$ cat src/rtl/prefix_pkg.sv
// Shared types and helpers for the prefix subtractor pipeline.
// The flag bit indices are used only when PREFIX_SUB_FLAGS_EN is defined.
package prefix_pkg;

    typedef struct packed {
        logic g;
        logic p;
    } pg_t;

    localparam int FLAG_N = 2;
    localparam int FLAG_Z = 1;
    localparam int FLAG_V = 0;

    // Ceiling log2 for elaboration-time sizing of the prefix tree.
    function automatic int LOG2W(input int w);
        int r;
        r = 0;
        for (int k = 0; k < 8; k++) begin
            if ((32'sd1 << k) < w) begin
                r = k + 1;
            end
        end
        return r;
    endfunction

endpackage

$ cat src/rtl/prefix_cell.sv
// Kogge-Stone prefix operator. GRAY=1 builds the generate-only cell; its P output is tied low
// because the combined span already reaches bit 0 and no later cell reads it.
module prefix_cell
    import prefix_pkg::*;
#(
    parameter bit GRAY = 1'b0
) (
    input  pg_t hi,
    input  pg_t lo,
    output pg_t o
);

    assign o.g = hi.g | (hi.p & lo.g);
    assign o.p = GRAY ? 1'b0 : (hi.p & lo.p);

endmodule

$ cat src/rtl/prefix_subtractor_pipe.sv
// Two-stage pipelined Kogge-Stone subtractor: diff = a - b - b_in, with a valid/ready handshake on both sides.
// Defining PREFIX_SUB_FLAGS_EN adds the registered {n,z,v} flags output.
module prefix_subtractor_pipe
    import prefix_pkg::*;
#(
    parameter int WIDTH = 16
) (
    input  logic             clk,
    input  logic             rst_n,
    input  logic             in_valid,
    output logic             in_ready,
    input  logic [WIDTH-1:0] a,
    input  logic [WIDTH-1:0] b,
    input  logic             b_in,
    output logic             out_valid,
    input  logic             out_ready,
    output logic [WIDTH-1:0] diff,
    output logic             b_out
`ifdef PREFIX_SUB_FLAGS_EN
    ,
    output logic [2:0]       flags
`endif
);

    localparam int LW  = LOG2W(WIDTH);
    localparam int S1L = LW / 2;
    localparam int S2L = LW - S1L;

    logic             s1_valid_r;
    logic             s2_valid_r;
    logic             s1_en_s;
    logic             s2_en_s;
    logic             accept_s;

    pg_t [WIDTH-1:0]  base_s;
    pg_t [WIDTH-1:0]  s1_pg_s;
    pg_t [WIDTH-1:0]  s1_pg_r;
    logic [WIDTH-1:0] s1_p_r;
    logic             s1_cin_r;

    logic [WIDTH-1:0] carry_s;
    logic [WIDTH-1:0] final_p_unused_s;
    logic [WIDTH-1:0] diff_s;
    logic             b_out_s;
    logic [WIDTH-1:0] diff_r;
    logic             b_out_r;

    assign s2_en_s  = !s2_valid_r || out_ready;
    assign s1_en_s  = !s1_valid_r || s2_en_s;
    assign in_ready = s1_en_s;
    assign accept_s = in_valid && s1_en_s;

    // Bitwise generate/propagate of a + ~b, with the carry-in ~b_in folded into bit 0.
    always_comb begin
        base_s = '0;
        for (int i = 0; i < WIDTH; i++) begin
            base_s[i].g = a[i] & ~b[i];
            base_s[i].p = a[i] ^ ~b[i];
        end
        base_s[0].g = (a[0] & ~b[0]) | ((a[0] ^ ~b[0]) & ~b_in);
    end

    for (genvar l = 0; l < S1L; l++) begin : g_s1
        pg_t [WIDTH-1:0] cur_s;
        pg_t [WIDTH-1:0] nxt_s;
        if (l == 0) begin : g_first
            assign cur_s = base_s;
        end else begin : g_rest
            assign cur_s = g_s1[l-1].nxt_s;
        end
        for (genvar i = 0; i < WIDTH; i++) begin : g_bit
            if (i < (1 << l)) begin : g_pass
                assign nxt_s[i] = cur_s[i];
            end else begin : g_cell
                prefix_cell #(.GRAY((i < (2 << l)) ? 1'b1 : 1'b0)) u_cell (
                    .hi (cur_s[i]),
                    .lo (cur_s[i - (1 << l)]),
                    .o  (nxt_s[i])
                );
            end
        end
    end

    assign s1_pg_s = g_s1[S1L-1].nxt_s;

    // Stage 1 valid flag: advances whenever stage 1 can move.
    always_ff @(posedge clk or negedge rst_n) begin
        if (!rst_n) begin
            s1_valid_r <= 1'b0;
        end else if (s1_en_s) begin
            s1_valid_r <= in_valid;
        end else begin
            s1_valid_r <= s1_valid_r;
        end
    end

    // Stage 1 payload: written only when a valid operand is accepted.
    always_ff @(posedge clk or negedge rst_n) begin
        if (!rst_n) begin
            s1_pg_r  <= '0;
            s1_p_r   <= '0;
            s1_cin_r <= 1'b0;
        end else if (accept_s) begin
            s1_pg_r  <= s1_pg_s;
            s1_p_r   <= a ^ ~b;
            s1_cin_r <= ~b_in;
        end else begin
            s1_pg_r  <= s1_pg_r;
            s1_p_r   <= s1_p_r;
            s1_cin_r <= s1_cin_r;
        end
    end

    for (genvar l = 0; l < S2L; l++) begin : g_s2
        localparam int LV = S1L + l;
        pg_t [WIDTH-1:0] cur_s;
        pg_t [WIDTH-1:0] nxt_s;
        if (l == 0) begin : g_first
            assign cur_s = s1_pg_r;
        end else begin : g_rest
            assign cur_s = g_s2[l-1].nxt_s;
        end
        for (genvar i = 0; i < WIDTH; i++) begin : g_bit
            if (i < (1 << LV)) begin : g_pass
                assign nxt_s[i] = cur_s[i];
            end else begin : g_cell
                prefix_cell #(.GRAY((i < (2 << LV)) ? 1'b1 : 1'b0)) u_cell (
                    .hi (cur_s[i]),
                    .lo (cur_s[i - (1 << LV)]),
                    .o  (nxt_s[i])
                );
            end
        end
    end

    // Final carries C_i are the group generates; the group propagates are not needed past here.
    always_comb begin
        carry_s          = '0;
        final_p_unused_s = '0;
        for (int i = 0; i < WIDTH; i++) begin
            carry_s[i]          = g_s2[S2L-1].nxt_s[i].g;
            final_p_unused_s[i] = g_s2[S2L-1].nxt_s[i].p;
        end
    end

    // Sum bits of a + ~b + ~b_in; the borrow is the inverted final carry.
    always_comb begin
        diff_s    = '0;
        diff_s[0] = s1_p_r[0] ^ s1_cin_r;
        for (int i = 1; i < WIDTH; i++) begin
            diff_s[i] = s1_p_r[i] ^ carry_s[i-1];
        end
        b_out_s = ~carry_s[WIDTH-1];
    end

    // Stage 2 valid flag: a bubble from stage 1 is taken whenever stage 2 may advance.
    always_ff @(posedge clk or negedge rst_n) begin
        if (!rst_n) begin
            s2_valid_r <= 1'b0;
        end else if (s2_en_s) begin
            s2_valid_r <= s1_valid_r;
        end else begin
            s2_valid_r <= s2_valid_r;
        end
    end

    // Stage 2 result registers: held stable while the consumer stalls.
    always_ff @(posedge clk or negedge rst_n) begin
        if (!rst_n) begin
            diff_r  <= '0;
            b_out_r <= 1'b0;
        end else if (s2_en_s && s1_valid_r) begin
            diff_r  <= diff_s;
            b_out_r <= b_out_s;
        end else begin
            diff_r  <= diff_r;
            b_out_r <= b_out_r;
        end
    end

    assign out_valid = s2_valid_r;
    assign diff      = diff_r;
    assign b_out     = b_out_r;

`ifdef PREFIX_SUB_FLAGS_EN
    logic       s1_a_msb_r;
    logic       s1_b_msb_r;
    logic [2:0] flags_s;
    logic [2:0] flags_r;

    // Operand sign bits travel with stage 1 for the overflow flag.
    always_ff @(posedge clk or negedge rst_n) begin
        if (!rst_n) begin
            s1_a_msb_r <= 1'b0;
            s1_b_msb_r <= 1'b0;
        end else if (accept_s) begin
            s1_a_msb_r <= a[WIDTH-1];
            s1_b_msb_r <= b[WIDTH-1];
        end else begin
            s1_a_msb_r <= s1_a_msb_r;
            s1_b_msb_r <= s1_b_msb_r;
        end
    end

    // Signed overflow: operand signs differ and the result sign differs from the minuend's.
    always_comb begin
        flags_s         = 3'b000;
        flags_s[FLAG_N] = diff_s[WIDTH-1];
        flags_s[FLAG_Z] = (diff_s == '0);
        flags_s[FLAG_V] = (s1_a_msb_r ^ s1_b_msb_r) & (diff_s[WIDTH-1] ^ s1_a_msb_r);
    end

    // Flag register loads together with diff.
    always_ff @(posedge clk or negedge rst_n) begin
        if (!rst_n) begin
            flags_r <= 3'b000;
        end else if (s2_en_s && s1_valid_r) begin
            flags_r <= flags_s;
        end else begin
            flags_r <= flags_r;
        end
    end

    assign flags = flags_r;
`endif

endmodule

$ cat config.mk
export PLATFORM = asap7
export DESIGN_NAME = prefix_subtractor_pipe
export DESIGN_NICKNAME = d
export VERILOG_FILES = /design/src/rtl/prefix_pkg.sv /design/src/rtl/prefix_cell.sv /design/src/rtl/prefix_subtractor_pipe.sv
export SDC_FILE = /design/constraint.sdc
export NUM_CORES = 1
export LEC_CHECK = 0
export BUFFER_PORTS_ARGS = -buffer_cell BUFx3_ASAP7_75t_R
export CAP_MARGIN = 20
export CORE_ASPECT_RATIO = 1.4
export CORE_MARGIN = 2
export CORE_UTILIZATION = 55
export CORNER = TC
export CTS_CLUSTER_DIAMETER = 8
export CTS_CLUSTER_SIZE = 20
export DETAILED_ROUTE_END_ITERATION = 8
export PLACE_DENSITY = 0.79
export SYNTH_ARGS = -nofsm -noshare
export SYNTH_HDL_FRONTEND = slang
export SYNTH_HIERARCHICAL = 1
export SYNTH_MINIMUM_KEEP_SIZE = 0
export SYNTH_SLANG_ARGS = --single-unit
$ cat constraint.sdc
# times in ps, capacitances in fF
create_clock -name clk -period 340 [get_ports clk]
set_clock_uncertainty 20 [all_clocks]
set_input_delay 17 -clock clk [delete_from_list [all_inputs] [get_ports clk]]
set_output_delay 17 -clock clk [all_outputs]
set_load 0.5 [all_outputs]
==> run metrics <==
Final Hold Viols 0; syn avg cell area roughly 0.13 um2; Fmax around 3.3 GHz; I/O pins 56; RSZ-0062 raised after global routing no; startpoint types register; Post-Route Setup TNS 0 ps; CP Class reg2reg; clock latency on the worst-skew pair between 60 and 70 ps; DRT iter0 DRCs between 70 and 80; Via density approximately 5.8; Die ar. around 200 um2; R2R Setup Slk 38 ps; port buffer count 55; Core Region roughly 98 um2; worst min-delay path class in2async; post-layout power roughly 0.00067 W; Initial Util 0.571; Lkg Pwr around 51 nW; GP Congestion between 0.5 and 0.6; Total GRT Usage 0.0621; Die Span X approximately 13 um; switching power between 0.00015 and 0.0002 W; fin crit share 0.889; vias in the first global route between 3000 and 4000; Yosys warning total ~80; cell area after synthesis approximately 56 um2; CTS HTree Levels 3; Fillers 550; final slew viol count 0; P&R area growth vs syn 24.6%; pre-CTS setup slack between 60 and 70 ps; DR WL/cell between 1.5 and 2 um; GRT Residual Overflow 0; Clock Tree Buf Depth 2; WP data required between 300 and 400 ps; outcome finished clean; ant diodes 0; M3 wire len between 500 and 600 um; CP Capture Type register; Post-Syn Instances ~420; Sw Ratio 0.292; worst vdd ir 3580 uV; num rows 43; Worst Max-Slew Pin Slew between 100 and 150 ps; largest net degree at the start of global routing 65; # Max-Cap Violations 0; CTS tree built; worst reg-to-reg path cell count 5; first-pass GRT wire length about 1700 um; dpl hpwl around 780 um; clock sink count 64; M2 Routed Length ~360 um; DR top layer M5; final setup margin 37.7 ps; reg2reg end s1_cin_r; Tmin final ~300 ps; Pwr Density approximately 9600 nW/um2; total number of vias 3830; Seq pwr share 0.384; Reg area ~24 um2; fin nets between 600 and 700; final antenna-violating net count 0; total CTS buffers 9; Pint roughly 0.00048 W; clock power share 0.223; DRC viols 0; die extent in y around 16 um; crit path DAT 324 ps; Crit Path Max Fanout between 50 and 60; non-filler instance count after layout 666; multi-input logic area 27.0 um2; share of layout cells above drive strength 1 0.574; Finish-stage setup viols 0; Root Driver BUFx4; Combinational Power Share 0.393; r2r startpoint out_valid; final wirelength approximately 1000 um; DP Cell Count roughly 600; CTS clk-pin slew, worst paths approximately 20 ps; drt first pass iters 2; M4 WL roughly 80 um; Slew headroom 0.636
-- power by group through the flow --
stage	registers [W]	clock network, W	logic, W
3_5_place_dp	0.000264	0	0.000252
2_1_floorplan	0.000261	0	0.000193
4_1_cts	0.000259	0.000150	0.000265
3_3_place_gp	0.000263	0	0.000250
5_1_grt	0.000261	0.000158	0.000279
6_report	0.000258	0.000150	0.000265
-- through the flow --
step           utilization  cell area [um2]  hold slack (ps)
6_report             0.712             70.1            0.675
5_1_grt              0.712             70.1            0.260
4_1_cts              0.708             69.7            0.678
3_5_place_dp         0.656             64.5             15.4
3_3_place_gp         0.656             64.5             14.5
2_1_floorplan            -             58.3            -24.2
-- layout by cell type (no fill, tap or decap), drive strengths merged --
master       n
AND2        78
AO21        92
AOI21        2
BUF        125
DFFASRHQN   64
INV         65
MAJ          1
NAND2        2
NOR2        17
OA21        18
OA31         1
OAI21        1
OR2          1
OR3         17
TIEHI       64
XNOR2       27
XOR2         5
-- how the worst max path moves through the flow --
stage          slack [ps]  cells past startpoint                 to       from
3_3_place_gp           67                      4         carry_s[0]  out_valid
2_1_floorplan         102                      5  g_s2[0].cur_s[16]  out_valid
3_5_place_dp           63                      3          s1_p_r[0]  out_valid
4_1_cts                56                      5           s1_cin_r  out_valid
5_1_grt                37                      5           s1_cin_r  out_valid
6_report               38                      5           s1_cin_r  out_valid
-- critical path, cell delays in order, from the launching register on --
cell and delay (ps):
DFFASRHQNx1 85, OA31x2 48, BUFx10 39, AND2x2 37, BUFx2 20, AOI21x1 11
-- area by class of cell --
| type | count | area share |
|---|---|---|
| clock buffer | 14 | 0.0216 |
| tie | 64 | 0.0399 |
| tap | 86 | 0.0358 |
| timing repair buffer | 111 | 0.130 |
| sequential | 64 | 0.346 |
| inverter | 65 | 0.0406 |
| multi-input combinational | 262 | 0.386 |
-- state kept, by name, indices dropped and copies added, names as in the netlist --
signal and cells:
s1_valid_r 1, carry_s 4, out_valid 1, s1_cin_r 1, g_s2.cur_s 24, s1_p_r 16, diff 16, b_out 1
-- timing repair --
item                                   in CTS  in global routing
setup buffers                               0                  0
endpoints found under the hold margin      87                  5
hold buffers                               49                  5
-- routing by layer --
metal	vias up	GRT usage
M7	-	0
M6	0	0
M5	0	0.0231
M4	43	0.0209
M3	192	0.132
M2	2045	0.125
M1	1550	-
No activity file was read; power rests on OpenSTA's default activity.
